File: src/rtl/fpu_op_scheduler.sv
// fpu_op_scheduler
//
// Arbitrates two requesters onto one combinational floating-point ALU.
// Only one operation is in flight at a time. The operands are held steady on
// the ALU inputs for a latency that depends on the opcode. The ALU result and
// flags are then captured and offered on the response port until the
// consumer accepts them.
//
// Ports:
//   clk, rst_n                        clock (rising edge), async active-low reset
//   reqN_valid/ready/a/b/oper         requester N operation handshake (N = 0, 1)
//   alu_in1, alu_in2, alu_oper        operands and opcode driven to the ALU
//   alu_result, alu_overflow,
//   alu_underflow, alu_exception      ALU result and flags
//   rsp_valid/ready/id/result/flags   response handshake; flags = {ovf, unf, exc}
//   busy                              high whenever an operation is in flight
//   err_count                         saturating count of flagged responses
module fpu_op_scheduler #(
    parameter int unsigned LAT_ADDSUB = 1,
    parameter int unsigned LAT_MUL    = 2,
    parameter int unsigned LAT_DIV    = 4
) (
    input  logic        clk,
    input  logic        rst_n,
    input  logic        req0_valid,
    output logic        req0_ready,
    input  logic [31:0] req0_a,
    input  logic [31:0] req0_b,
    input  logic [1:0]  req0_oper,
    input  logic        req1_valid,
    output logic        req1_ready,
    input  logic [31:0] req1_a,
    input  logic [31:0] req1_b,
    input  logic [1:0]  req1_oper,
    output logic [31:0] alu_in1,
    output logic [31:0] alu_in2,
    output logic [1:0]  alu_oper,
    input  logic [31:0] alu_result,
    input  logic        alu_overflow,
    input  logic        alu_underflow,
    input  logic        alu_exception,
    output logic        rsp_valid,
    input  logic        rsp_ready,
    output logic        rsp_id,
    output logic [31:0] rsp_result,
    output logic [2:0]  rsp_flags,
    output logic        busy,
    output logic [15:0] err_count
);

    typedef enum logic [1:0] {
        IDLE = 2'd0,
        EXEC = 2'd1,
        RESP = 2'd2
    } state_t;

    state_t      state;
    state_t      state_next;

    logic        grant;
    logic        accept;
    logic        capture;
    logic        rsp_done;
    logic [31:0] sel_a;
    logic [31:0] sel_b;
    logic [1:0]  sel_oper;
    logic [3:0]  sel_lat;

    logic [31:0] op_a;
    logic [31:0] op_b;
    logic [1:0]  op_oper;
    logic        op_id;
    logic [3:0]  count;
    logic        last_grant;

    // Arbitration: a lone requester always wins; on a tie the requester that
    // was not served last wins. Ready is only offered while IDLE, so a request
    // that arrives during EXEC/RESP simply waits with valid held high.
    always_comb begin
        grant      = (req0_valid && req1_valid) ? ~last_grant : req1_valid;
        req0_ready = (state == IDLE) && req0_valid && !grant;
        req1_ready = (state == IDLE) && req1_valid && grant;
        accept     = req0_ready || req1_ready;
        sel_a      = grant ? req1_a    : req0_a;
        sel_b      = grant ? req1_b    : req0_b;
        sel_oper   = grant ? req1_oper : req0_oper;
        case (sel_oper)
            2'b10:   sel_lat = 4'(LAT_MUL);
            2'b11:   sel_lat = 4'(LAT_DIV);
            default: sel_lat = 4'(LAT_ADDSUB);
        endcase
    end

    // Capture on count <= 1 rather than == 1 so that an out-of-range zero
    // latency still completes instead of wrapping the counter and stalling.
    always_comb begin
        capture  = (state == EXEC) && (count <= 4'd1);
        rsp_done = (state == RESP) && rsp_ready;
    end

    always_comb begin
        state_next = state;
        case (state)
            IDLE:    if (accept)   state_next = EXEC;
            EXEC:    if (capture)  state_next = RESP;
            RESP:    if (rsp_done) state_next = IDLE;
            default: state_next = IDLE;
        endcase
    end

    always_ff @(posedge clk or negedge rst_n) begin
        if (!rst_n) begin
            state <= IDLE;
        end else begin
            state <= state_next;
        end
    end

    // Operand, counter and response registers. last_grant resets to 1 so
    // requester 0 wins the first tie after reset.
    always_ff @(posedge clk or negedge rst_n) begin
        if (!rst_n) begin
            op_a       <= 32'd0;
            op_b       <= 32'd0;
            op_oper    <= 2'd0;
            op_id      <= 1'b0;
            count      <= 4'd0;
            last_grant <= 1'b1;
            rsp_result <= 32'd0;
            rsp_flags  <= 3'd0;
            err_count  <= 16'd0;
        end else begin
            if (accept) begin
                op_a       <= sel_a;
                op_b       <= sel_b;
                op_oper    <= sel_oper;
                op_id      <= grant;
                count      <= sel_lat;
                last_grant <= grant;
            end else if (state == EXEC) begin
                count <= count - 4'd1;
            end
            if (capture) begin
                rsp_result <= alu_result;
                rsp_flags  <= {alu_overflow, alu_underflow, alu_exception};
            end
            if (rsp_done && (|rsp_flags) && (err_count != 16'hFFFF)) begin
                err_count <= err_count + 16'd1;
            end
        end
    end

    assign alu_in1   = op_a;
    assign alu_in2   = op_b;
    assign alu_oper  = op_oper;
    assign rsp_id    = op_id;
    assign rsp_valid = (state == RESP);
    assign busy      = (state != IDLE);

endmodule

File: config.mk
export PLATFORM = asap7
export DESIGN_NAME = fpu_op_scheduler
export DESIGN_NICKNAME = d
export VERILOG_FILES = /design/src/rtl/fpu_op_scheduler.sv
export SDC_FILE = /design/constraint.sdc
export NUM_CORES = 1
export LEC_CHECK = 0
export ABC_CLOCK_PERIOD_IN_PS = 270
export BUFFER_PORTS_ARGS = -buffer_cell BUFx2_ASAP7_75t_R
export CORE_MARGIN = 1
export CORE_UTILIZATION = 40
export CORNER = BC
export CTS_BUF_LIST = BUFx8_ASAP7_75t_R BUFx16f_ASAP7_75t_R
export CTS_CLUSTER_SIZE = 20
export DETAILED_ROUTE_END_ITERATION = 8
export PLACE_DENSITY_LB_ADDON = 0.3
export SLEW_MARGIN = 30
export SYNTH_ARGS = -nofsm -noshare
export SYNTH_HDL_FRONTEND = slang
export SYNTH_SLANG_ARGS = --single-unit
File: constraint.sdc
# times in ps, capacitances in fF
create_clock -name clk -period 270 [get_ports clk]
set_input_delay 13.5 -clock clk [delete_from_list [all_inputs] [get_ports clk]]
set_output_delay 13.5 -clock clk [all_outputs]
set_load 2 [all_outputs]
==> impl_summary.log, run 1 <==
[metrics] overflow left after global routing: 0
[metrics] share of total power in sequential cells: 29.4%
[metrics] startpoint type of the worst setup path: flip-flop
[metrics] Setup CP Type: flip-flop to flip-flop
[metrics] number of library cell types mapped by synthesis: 29
[metrics] most instantiated flip-flop cell in the synthesis netlist: DFFASRHQNx1_ASAP7_75t_R
[metrics] clk slew on worst S/H paths: 9 ps
[metrics] Hold Startpoint: req0_b[28]
[metrics] part of the Yosys area used for sequential elements: 49.9%
[metrics] cell-by-cell listing of the critical path: NAND2x1 > INVx1 > OAI21x1 > BUFx6f > OR3x1 > BUFx2 > OA21x2
[metrics] TritonCTS clock tree: done
[metrics] final critical delay including setup and external delays: about 240 ps
[metrics] worst IR drop on VDD: 8.85 mV
[metrics] cells resized by post-CTS repair: 0
[metrics] largest fanout of any net on the critical path: 54
[metrics] sinks on the clock net: 125
[metrics] part of the power in combinational logic: 49.5%
[metrics] source-to-sink clock delay at the later pin of the worst-skew pair: 59 ps
[metrics] r2r worst-path depth: 7
[metrics] deepest level of the CTS H-tree: 4
[metrics] number of storage elements in the synthesis netlist: 125
[metrics] Antenna diodes: 0
[metrics] detailed-routed wire length on M4: 297 um
[metrics] Remaining DRCs: 0
[metrics] Critical Path RT: slightly above 300 ps
[metrics] internal power: about 0.0031 W
[metrics] total power draw: 0.00469 W
[metrics] setup total negative slack: 0 ps
[metrics] Switch Pwr: 0.00162 W
[metrics] total number of placement rows: 56
[metrics] RSZ-0062 raised after global routing: no
[metrics] class of the most critical hold timing path: input pin to flip-flop
[metrics] worst flop-to-flop path endpoint: alu_in1[18]
[metrics] Post-Synthesis Mean Instance Area: about 0.13 sq um
[metrics] Final nets: 1533
[metrics] Initial DRC Count: 197
[metrics] # fillers: approximately 1.2k
[metrics] final worst-path cycle share: around 88%
[metrics] Mapped Cells: ~710
[metrics] vias post-DR: a little under 9k
[metrics] maximum number of pins on one net before global-route repair: 55
[metrics] power per unit of standard cell area: 31600 nW/um^2
[metrics] count of pins on the block boundary: 294
[metrics] routed length on M3: 1.28 mm
[metrics] arrival time of the worst setup path: 278 ps
[metrics] Bufs on Longest Clock Path: 2
[metrics] Worst Hold Depth: 4
[metrics] tightest slew margin relative to the limit: 50.7%
[metrics] wire length reported by the detailed router: 2.60 mm
[metrics] Static Leak: 82.2 nW
[metrics] CORE AREA: 232 sq um
[metrics] horizontal die dimension: approximately 17 um
[metrics] number of global-route vias before repair: 8529
[metrics] post-synthesis async set-or-reset flop share: 100%
[metrics] cell type group with the largest total delay on the critical path: flip-flops
[metrics] number of clock buffers inserted by TritonCTS: 17
[metrics] placed wire-length estimate: 1.82 mm
[metrics] flop-to-flop setup slack: 33 ps
[metrics] nature of the critical path endpoint: flip-flop
[metrics] routed length per placed instance: 1.75 um
[metrics] worst min-delay path endpoint: alu_in2[28]
[metrics] largest incremental delay on the critical path: 55 ps
[metrics] count of buffers added by post-CTS timing repair for setup: 0
[metrics] Routed Antenna Nets: 0
[metrics] layout cell share with drive strength beyond 1: 58.3%
[metrics] DRT M2 WL: between 800 and 900 um
[metrics] starting utilization of the core area: 41.0%
[metrics] height of the chip: 17.4 um
[metrics] net switching fraction of the power: 34.5%
[metrics] Syn Std Cell Area: between 90 and 100 sq um
[metrics] slew of the pin with the lowest slew margin: 158 ps
[metrics] first-pass iteration count of the detailed router: 4
[metrics] number of failing setup endpoints in the final timing report: 0
[metrics] utilization after layout: 64.1%
[metrics] post-detailed-route via-to-cell ratio: 5.92
[metrics] area growth from synthesis to final layout: 56.5%
[metrics] wire length of the first global-routing pass: 4.12 mm
[metrics] root buffer selected by CTS: BUFx8_ASAP7_75t_R
[metrics] max-cap violation count: 0
[metrics] max-slew violation count: 0
[metrics] global router's overall resource usage: 10.5%
[metrics] total count of hold-check failures in the final report: 0
[metrics] number of buffer and inverter stages on the critical path: 3
[metrics] startpoint of the worst register-to-register path: state[1]
[metrics] Setup Skew: 4.56 ps
[metrics] maximum achievable frequency: 4.22 GHz
[metrics] Die ar.: 303 sq um
[metrics] CP max stage cell: DFFASRHQNx1_ASAP7_75t_R
[metrics] status: finished, final reports clean
[metrics] clock network power share: 21.0%
[metrics] Port Buffer Count: 293
[metrics] GPL Wtd Cong: 0.550
[metrics] total number of yosys warnings: 1
placed cells by master (no fill, tap or decap):
master,n
AND5x1_ASAP7_75t_R,1
XNOR2x1_ASAP7_75t_R,5
BUFx8_ASAP7_75t_R,3
AO21x1_ASAP7_75t_R,39
OR4x2_ASAP7_75t_R,3
CKINVDCx5p33_ASAP7_75t_R,1
BUFx3_ASAP7_75t_R,7
INVx4_ASAP7_75t_R,4
AND4x1_ASAP7_75t_R,4
AND2x2_ASAP7_75t_R,136
OR3x4_ASAP7_75t_R,3
XNOR2x2_ASAP7_75t_R,4
OR2x2_ASAP7_75t_R,2
BUFx16f_ASAP7_75t_R,16
AND3x1_ASAP7_75t_R,8
NOR2x1_ASAP7_75t_R,38
BUFx2_ASAP7_75t_R,537
NOR3x1_ASAP7_75t_R,2
INVx3_ASAP7_75t_R,2
OR3x1_ASAP7_75t_R,71
NAND2x1_ASAP7_75t_R,7
INVx5_ASAP7_75t_R,4
AOI21x1_ASAP7_75t_R,3
AOI211x1_ASAP7_75t_R,1
OAI22x1_ASAP7_75t_R,2
DFFASRHQNx1_ASAP7_75t_R,125
TIEHIx1_ASAP7_75t_R,125
AO221x1_ASAP7_75t_R,1
OA211x2_ASAP7_75t_R,1
AND3x2_ASAP7_75t_R,1
OR5x1_ASAP7_75t_R,3
INVx1_ASAP7_75t_R,128
BUFx6f_ASAP7_75t_R,8
OA21x2_ASAP7_75t_R,69
OAI21x1_ASAP7_75t_R,5
OR4x1_ASAP7_75t_R,5
cells in the mapped netlist, drive strengths merged, types with 4 or more instances:
library cell	instances	share of area (%)
XNOR2	9	1.6
AND3	9	0.83
OA21	69	7.4
OR4	8	0.91
DFFASRHQN	125	50
INV	126	5.8
OAI21	5	0.61
AND4	4	0.43
AND2	136	13
NAND2	7	0.64
BUF	39	3.1
OR3	74	7.0
NOR2	38	3.5
AO21	39	3.6
power groups by stage:
stage          Combinational, W  Sequential [W]  Clock, W
5_1_grt                 0.00243         0.00140   0.00102
3_3_place_gp            0.00200         0.00139         0
3_5_place_dp            0.00200         0.00139         0
6_report                0.00233         0.00138  0.000987
4_1_cts                 0.00232         0.00138  0.000997
2_1_floorplan           0.00146         0.00137         0
logic make-up (layout without fill, tap and decap cells):
family | after synthesis | count (layout) | share of synthesized area, %
buffers and inverters | 165 | 710 | 8.90
xor gates and xnor gates | 9 | 9 | 1.60
AOI/OAI and AO/OA | 121 | 121 | 12.8
DFF | 125 | 125 | 49.9
and+or+nand+nor | 284 | 284 | 26.8
other | 1 | 125 | 0.0461
repair_timing:
item,4_1_cts,5_1_grt
hold buffers,243,2
setup endpoints to repair,0,0
hold endpoints to repair,149,2
how the worst max path moves through the flow:
stage                          endpoint  cells past startpoint         start
after floorplan                count[0]                      7      state[1]
after global placement    err_count[11]                      5      state[0]
after detailed placement  err_count[11]                      5  rsp_flags[1]
after CTS                    req1_ready                      4    last_grant
after global routing        alu_in1[17]                      7      state[1]
final                       alu_in1[18]                      7      state[1]
tightest hold or removal path, cell delays in order:
cell                delay (ps)
BUFx2_ASAP7_75t_R           10
AND2x2_ASAP7_75t_R          13
OR3x1_ASAP7_75t_R           20
OA21x2_ASAP7_75t_R          12
registers in the layout (all words and copies together), names as in the netlist:
signal / count
rsp_result: 32
err_count: 16
state: 2
alu_oper: 2
count: 4
rsp_flags: 3
rsp_id: 1
alu_in1: 32
alu_in2: 32
last_grant: 1
per-stage QoR:
step,setup slack (ps),hold slack [ps],area (sq um),instances
3_3_place_gp,55.6,27.7,124,1209
6_report,33.1,0.362,149,1486
3_5_place_dp,53.7,28.4,124,1209
5_1_grt,34.4,0.850,149,1486
2_1_floorplan,67.2,-12.3,100,829
4_1_cts,43.6,0.0300,148,1484
cell type report:
type	instances	area [sq um]	share of cell area, %
flip-flops and latches	125	47.4	31.9
repair buffers	552	40.9	27.5
multi-input cells	414	39.1	26.3
clock buffers	19	5.66	3.81
inverters	126	5.51	3.71
tie cells	125	5.47	3.68
well taps	112	3.27	2.20
clock inverters	13	1.31	0.883
layer usage:
layer,vias to the layer above,track usage (%),share of wire (%)
M7,-,0,0
M6,0,0,0
M5,0,4.59,7.3
M4,207,4.05,11
M3,610,21.7,49
M2,4594,21.1,32
M1,3387,-,-
No activity file was read; power rests on OpenSTA's default activity.
==> inputs of run 2 (changes only) <==
Settings changed: RECOVER_POWER set to 25.
==> impl_summary.log, run 2 (synthesis results as in run 1) <==
[metrics] Setup CP Type: flip-flop to flip-flop (unchanged)
[metrics] maximum number of pins on one net before global-route repair: 55 (unchanged)
[metrics] status: finished, final reports clean (unchanged)
[metrics] tightest slew margin relative to the limit: 51.3% (was 50.7%)
[metrics] TritonCTS clock tree: done (unchanged)
[metrics] clk slew on worst S/H paths: 10 ps (was 9 ps)
[metrics] nature of the critical path endpoint: flip-flop (unchanged)
[metrics] slew of the pin with the lowest slew margin: 156 ps (was 158 ps)
[metrics] root buffer selected by CTS: BUFx8_ASAP7_75t_R (unchanged)
[metrics] Die ar.: 303 sq um (unchanged)
[metrics] worst IR drop on VDD: 8.85 mV (about the same)
[metrics] # fillers: 1211 (unchanged)
[metrics] setup total negative slack: 0 ps (unchanged)
[metrics] final worst-path cycle share: 87.6% (was 87.7%)
[metrics] arrival time of the worst setup path: 278 ps (about the same)
[metrics] count of pins on the block boundary: 294 (unchanged)
[metrics] height of the chip: 17.4 um (unchanged)
[metrics] CORE AREA: 232 sq um (unchanged)
[metrics] number of failing setup endpoints in the final timing report: 0 (unchanged)
[metrics] number of clock buffers inserted by TritonCTS: 17 (unchanged)
[metrics] Antenna diodes: 0 (unchanged)
[metrics] maximum achievable frequency: 4.23 GHz (was 4.22 GHz)
[metrics] layout cell share with drive strength beyond 1: 58.3% (unchanged)
[metrics] wire length reported by the detailed router: 2.60 mm (about the same)
[metrics] Port Buffer Count: 293 (unchanged)
[metrics] Placed Instances: 1209 (unchanged)
[metrics] flop-to-flop setup slack: 33 ps (about the same)
[metrics] total count of hold-check failures in the final report: 0 (unchanged)
[metrics] global routing M3 resource utilization: 21.7% (unchanged)
[metrics] GR M4 Demand/Resource: 4.05% (unchanged)
[metrics] wire length of the first global-routing pass: 4.12 mm (unchanged)
[metrics] total area of sequential cells: 47.4 sq um (unchanged)
[metrics] final critical delay including setup and external delays: 237 ps (about the same)
[metrics] cells resized by post-CTS repair: 0 (unchanged)
[metrics] placed wire-length estimate: 1.82 mm (unchanged)
[metrics] global router's overall resource usage: 10.5% (unchanged)
[metrics] Remaining DRCs: 0 (unchanged)
[metrics] routed length per placed instance: 1.75 um (about the same)
[metrics] largest fanout of any net on the critical path: 54 (unchanged)
[metrics] Critical Path RT: 311 ps (about the same)
[metrics] area growth from synthesis to final layout: 56.3% (was 56.5%)
[metrics] Routed Antenna Nets: 0 (unchanged)
[metrics] RSZ-0062 raised after global routing: no (unchanged)
[metrics] Worst Hold Depth: 4 (unchanged)
[metrics] overflow left after global routing: 0 (unchanged)
[metrics] Setup Skew: 4.44 ps (was 4.56 ps)
[metrics] total area of multi-input combinational cells: 39.1 sq um (unchanged)
[metrics] post-detailed-route via-to-cell ratio: 5.93 (was 5.92)
[metrics] Bufs on Longest Clock Path: 2 (unchanged)
[metrics] Hold Startpoint: req0_b[28] (unchanged)
[metrics] vias post-DR: 8811 (was 8798)
[metrics] GPL Wtd Cong: 0.550 (unchanged)
[metrics] Non-Filler Instances: 1486 (unchanged)
[metrics] Static Leak: 82.0 nW (was 82.2 nW)
[metrics] commonest cells after routing, fill and taps aside: 540 x BUFx2_ASAP7_75t_R, 136 x AND2x2_ASAP7_75t_R, 128 x INVx1_ASAP7_75t_R (was 537 x BUFx2_ASAP7_75t_R, 136 x AND2x2_ASAP7_75t_R, 128 x INVx1_ASAP7_75t_R)
[metrics] sinks on the clock net: 125 (unchanged)
[metrics] deepest level of the CTS H-tree: 4 (unchanged)
[metrics] startpoint of the worst register-to-register path: state[1] (unchanged)
[metrics] source-to-sink clock delay at the later pin of the worst-skew pair: 58 ps (was 59 ps)
[metrics] Initial DRC Count: 211 (was 197)
[metrics] most common cell after layout, fill and taps aside: BUFx2_ASAP7_75t_R (unchanged)
[metrics] worst flop-to-flop path endpoint: alu_in1[18] (unchanged)
[metrics] Critical Path Sink: alu_in1[18] (unchanged)
[metrics] starting utilization of the core area: 41.0% (unchanged)
[metrics] r2r worst-path depth: 7 (unchanged)
[metrics] utilization after layout: 64.0% (was 64.1%)
[metrics] max-slew violation count: 0 (unchanged)
[metrics] power per unit of standard cell area: 31600 nW/um^2 (about the same)
[metrics] layer with the highest usage after global routing: M3 (unchanged)
[metrics] worst setup path start: state[1] (unchanged)
[metrics] M2 track demand over resource in global routing: 21.1% (unchanged)
[metrics] number of global-route vias before repair: 8529 (unchanged)
[metrics] total number of placement rows: 56 (unchanged)
[metrics] Final nets: 1533 (unchanged)
[metrics] max-cap violation count: 0 (unchanged)
[metrics] class of the most critical hold timing path: input pin to flip-flop (unchanged)
[metrics] startpoint type of the worst setup path: flip-flop (unchanged)
[metrics] worst hold slack: 0.408 ps (was 0.362 ps)
[metrics] horizontal die dimension: 17.4 um (unchanged)
[metrics] first-pass iteration count of the detailed router: 4 (unchanged)
## run 2: cell types whose count changed in the layout (fill, tap and decap cells not counted)
cell / before / now
BUFx2_ASAP7_75t_R: 537 / 540
BUFx6f_ASAP7_75t_R: 8 / 6
BUFx3_ASAP7_75t_R: 7 / 6
## run 2: worst min path at each step
stage,slack [ps],end
6_report,0.4,alu_in2[28]
3_5_place_dp,28,rsp_result[9]
3_3_place_gp,28,alu_in2[14]
4_1_cts,0.03,alu_in1[0]
5_1_grt,0.9,alu_in1[13]
2_1_floorplan,-12,last_grant
## run 2: power breakdown
group	total [W]	internal, W	leakage [nW]	switching, W
logic	0.00232	0.00125	60.8	0.00107
clock network	0.000988	0.000624	6.49	0.000364
registers	0.00138	0.00119	14.8	0.000189
## run 2: per-stage QoR
stage | area (sq um) | total power, W | worst slack [ps]
4_1_cts | 148 | 0.00470 | 43.6
5_1_grt | 148 | 0.00485 | 34.4
6_report | 148 | 0.00469 | 33.4
3_5_place_dp | 124 | 0.00339 | 53.7
3_3_place_gp | 124 | 0.00338 | 55.6
2_1_floorplan | 100 | 0.00283 | 67.2
## run 2: worst max-delay path, cell delays in order (launching register included)
cell and delay (ps):
DFFASRHQNx1_ASAP7_75t_R 55, NAND2x1_ASAP7_75t_R 30, INVx1_ASAP7_75t_R 19, OAI21x1_ASAP7_75t_R 11
BUFx6f_ASAP7_75t_R 21, OR3x1_ASAP7_75t_R 20, BUFx2_ASAP7_75t_R 13, OA21x2_ASAP7_75t_R 15
## run 2: layout make-up
cell class / instances / share of cell area [%]
Clock buffer: 19 / 3.81
Clock inverter: 13 / 0.884
Inverter: 126 / 3.71
Multi-Input combinational cell: 414 / 26.3
Sequential cell: 125 / 31.9
Tap cell: 112 / 2.20
Tie cell: 125 / 3.68
Timing Repair Buffer: 552 / 27.5
## run 2: what timing repair did
item | in CTS | in global routing
hold endpoints to repair | 149 | 2
hold buffers | 243 | 2
setup buffers | 0 | 0
## run 2: routing by layer
metal | vias up | wire length [um]
M7 | - | 0
M6 | 0 | 0
M5 | 0 | 191
M4 | 207 | 298
M3 | 615 | 1280
M2 | 4602 | 832
M1 | 3387 | -
==> inputs of run 3 (changes only) <==
Settings changed: CTS_BUF_LIST BUFx8_ASAP7_75t_R BUFx16f_ASAP7_75t_R to unset.
==> impl_summary.log, run 3 (synthesis results as in run 1) <==
[metrics] status: finished, final reports clean (unchanged)
[metrics] Critical Path RT: 316 ps (was 311 ps)
[metrics] layer with the highest usage after global routing: M3 (unchanged)
[metrics] placed wire-length estimate: 1.82 mm (unchanged)
[metrics] starting utilization of the core area: 41.0% (unchanged)
[metrics] global router's overall resource usage: 10.5% (about the same)
[metrics] cell-by-cell listing of the critical path: NAND2x1 > INVx1 > OAI21x1 > BUFx6f > OR3x1 > BUFx2 > OA21x2 (unchanged)
[metrics] setup total negative slack: 0 ps (unchanged)
[metrics] Routed Antenna Nets: 0 (unchanged)
[metrics] startpoint of the worst register-to-register path: state[1] (unchanged)
[metrics] vias post-DR: 8989 (was 8811)
[metrics] source-to-sink clock delay at the later pin of the worst-skew pair: 62 ps (was 58 ps)
[metrics] most common cell after layout, fill and taps aside: BUFx2_ASAP7_75t_R (unchanged)
[metrics] cell type group with the largest total delay on the critical path: flip-flops (unchanged)
[metrics] M2 track demand over resource in global routing: 21.2% (was 21.1%)
[metrics] clk slew on worst S/H paths: 12 ps (was 10 ps)
[metrics] Setup Skew: 3.53 ps (was 4.44 ps)
[metrics] Initial DRC Count: 162 (was 211)
[metrics] count of buffers added by post-CTS timing repair for setup: 0 (unchanged)
[metrics] max-cap violation count: 0 (unchanged)
[metrics] crit path setup slack, layout: 32.4 ps (was 33.4 ps)
[metrics] final non-filler cell area: 149 sq um (was 148 sq um)
[metrics] first-pass iteration count of the detailed router: 4 (unchanged)
[metrics] GR M4 Demand/Resource: 4.10% (was 4.05%)
[metrics] Non-Filler Instances: 1521 (was 1486)
[metrics] Die ar.: 303 sq um (unchanged)
[metrics] Antenna diodes: 0 (unchanged)
[metrics] total count of hold-check failures in the final report: 0 (unchanged)
[metrics] RSZ-0062 raised after global routing: no (unchanged)
[metrics] tightest slew margin relative to the limit: 51.0% (was 51.3%)
[metrics] total cell area at the placement stage: 124 sq um (unchanged)
[metrics] number of clock buffers inserted by TritonCTS: 17 (unchanged)
[metrics] final critical delay including setup and external delays: 238 ps (was 237 ps)
[metrics] sinks on the clock net: 125 (unchanged)
[metrics] CP max stage cell: DFFASRHQNx1_ASAP7_75t_R (unchanged)
[metrics] class of the most critical hold timing path: input pin to flip-flop (unchanged)
[metrics] maximum number of pins on one net before global-route repair: 55 (unchanged)
[metrics] Hold Startpoint: alu_result[26] (was req0_b[28])
[metrics] commonest cells after routing, fill and taps aside: 577 x BUFx2_ASAP7_75t_R, 136 x AND2x2_ASAP7_75t_R, 126 x INVx1_ASAP7_75t_R (was 540 x BUFx2_ASAP7_75t_R, 136 x AND2x2_ASAP7_75t_R, 128 x INVx1_ASAP7_75t_R)
[metrics] number of hold-repair buffers added at the cts stage: 250 (was 243)
[metrics] worst setup path start: state[1] (unchanged)
[metrics] deepest level of the CTS H-tree: 4 (unchanged)
[metrics] CORE AREA: 232 sq um (unchanged)
[metrics] post-detailed-route via-to-cell ratio: 5.91 (was 5.93)
[metrics] root buffer selected by CTS: BUFx4_ASAP7_75t_R (was BUFx8_ASAP7_75t_R)
[metrics] largest incremental delay on the critical path: 55 ps (about the same)
[metrics] Port Buffer Count: 293 (unchanged)
[metrics] r2r worst-path depth: 7 (unchanged)
[metrics] Remaining DRCs: 0 (unchanged)
[metrics] arrival time of the worst setup path: 284 ps (was 278 ps)
[metrics] Bufs on Longest Clock Path: 2 (unchanged)
[metrics] startpoint type of the worst setup path: flip-flop (unchanged)
[metrics] wire length of the first global-routing pass: 4.11 mm (was 4.12 mm)
[metrics] wire length reported by the detailed router: 2.68 mm (was 2.60 mm)
[metrics] worst IR drop on VDD: 8.05 mV (was 8.85 mV)
[metrics] maximum achievable frequency: 4.21 GHz (was 4.23 GHz)
[metrics] Static Leak: 81.6 nW (was 82.0 nW)
[metrics] max-slew violation count: 0 (unchanged)
[metrics] slew of the pin with the lowest slew margin: 157 ps (was 156 ps)
[metrics] cells resized by post-CTS repair: 0 (unchanged)
[metrics] routed length per placed instance: 1.76 um (was 1.75 um)
[metrics] overflow left after global routing: 0 (unchanged)
[metrics] largest fanout of any net on the critical path: 54 (unchanged)
[metrics] number of failing setup endpoints in the final timing report: 0 (unchanged)
[metrics] TritonCTS clock tree: done (unchanged)
[metrics] DRT M2 WL: 867 um (was 832 um)
[metrics] horizontal die dimension: 17.4 um (unchanged)
[metrics] Worst path depth: 7 (unchanged)
[metrics] global routing M3 resource utilization: 21.7% (about the same)
[metrics] nature of the critical path endpoint: flip-flop (unchanged)
[metrics] power per unit of standard cell area: 30000 nW/um^2 (was 31600 nW/um^2)
[metrics] area growth from synthesis to final layout: 57.0% (was 56.3%)
[metrics] GPL Wtd Cong: 0.550 (unchanged)
[metrics] layout cell share with drive strength beyond 1: 59.5% (was 58.3%)
[metrics] Placed Instances: 1209 (unchanged)
[metrics] final worst-path cycle share: 88.0% (was 87.6%)
[metrics] detailed-routed wire length on M4: 300 um (was 298 um)
[metrics] routed length on M3: 1.32 mm (was 1.28 mm)
[metrics] Setup Slack @ Placement: 53.7 ps (unchanged)
[metrics] height of the chip: 17.4 um (unchanged)
[metrics] total number of placement rows: 56 (unchanged)
[metrics] number of buffer and inverter stages on the critical path: 3 (unchanged)
[metrics] Final nets: 1568 (was 1533)
[metrics] Worst Hold Depth: 5 (was 4)
[metrics] Setup CP Type: flip-flop to flip-flop (unchanged)
[metrics] number of global-route vias before repair: 8552 (was 8529)
[metrics] count of pins on the block boundary: 294 (unchanged)
==> run 3: cell count changes in the layout (fill, tap and decap cells not counted), sizes merged <==
cell,delta
BUF,+37
INV,-2
==> run 3: worst register-to-register path, stage delays in order (launching register included) <==
cell                     delay [ps]
DFFASRHQNx1_ASAP7_75t_R          55
NAND2x1_ASAP7_75t_R              30
INVx1_ASAP7_75t_R                19
OAI21x1_ASAP7_75t_R              11
BUFx6f_ASAP7_75t_R               20
OR3x1_ASAP7_75t_R                58
BUFx2_ASAP7_75t_R                13
OA21x2_ASAP7_75t_R               15
==> run 3: path summary, 6_finish.rpt <==
check / endpoint / slack, ps
max: alu_in1[18] / 32
max in group asynchronous: last_grant / 178
min reg2reg: alu_oper[1] / 39
max reg2reg: alu_in1[18] / 32
min in group asynchronous: alu_in2[14] / 24
min: rsp_result[26] / 2
==> run 3: routing by layer <==
layer  up-vias  share of wire, %
M7           -                 0
M6           0                 0
M5           0               7.1
M4         206                11
M3         623                49
M2        4703                32
M1        3457                 -
==> run 3: area by class of cell <==
type | count | area [sq um]
Sequential cell | 125 | 47.4
Tie cell | 125 | 5.47
Inverter | 126 | 5.51
Clock inverter | 11 | 1.22
Fill cell | 1180 | 82.7
Clock buffer | 21 | 3.86
Tap cell | 112 | 3.27
Multi-Input combinational cell | 414 | 39.1
Timing Repair Buffer | 587 | 43.3
==> run 3: power by group <==
group,internal (W),switching [W],total [W]
registers,0.00119,0.000191,0.00138
logic,0.00127,0.00108,0.00236
clock network,0.000418,0.000319,0.000737
total,0.00288,0.00159,0.00448
==> run 3: per-stage QoR <==
stage / util [%] / hold slack, ps / total power, W
after CTS: 63.4 / -2.91 / 0.00446
final: 64.3 / 2.09 / 0.00448
after floorplan: - / -12.3 / 0.00283
after global placement: 53.4 / 27.7 / 0.00338
after detailed placement: 53.4 / 28.4 / 0.00339
after global routing: 64.3 / 0.102 / 0.00463
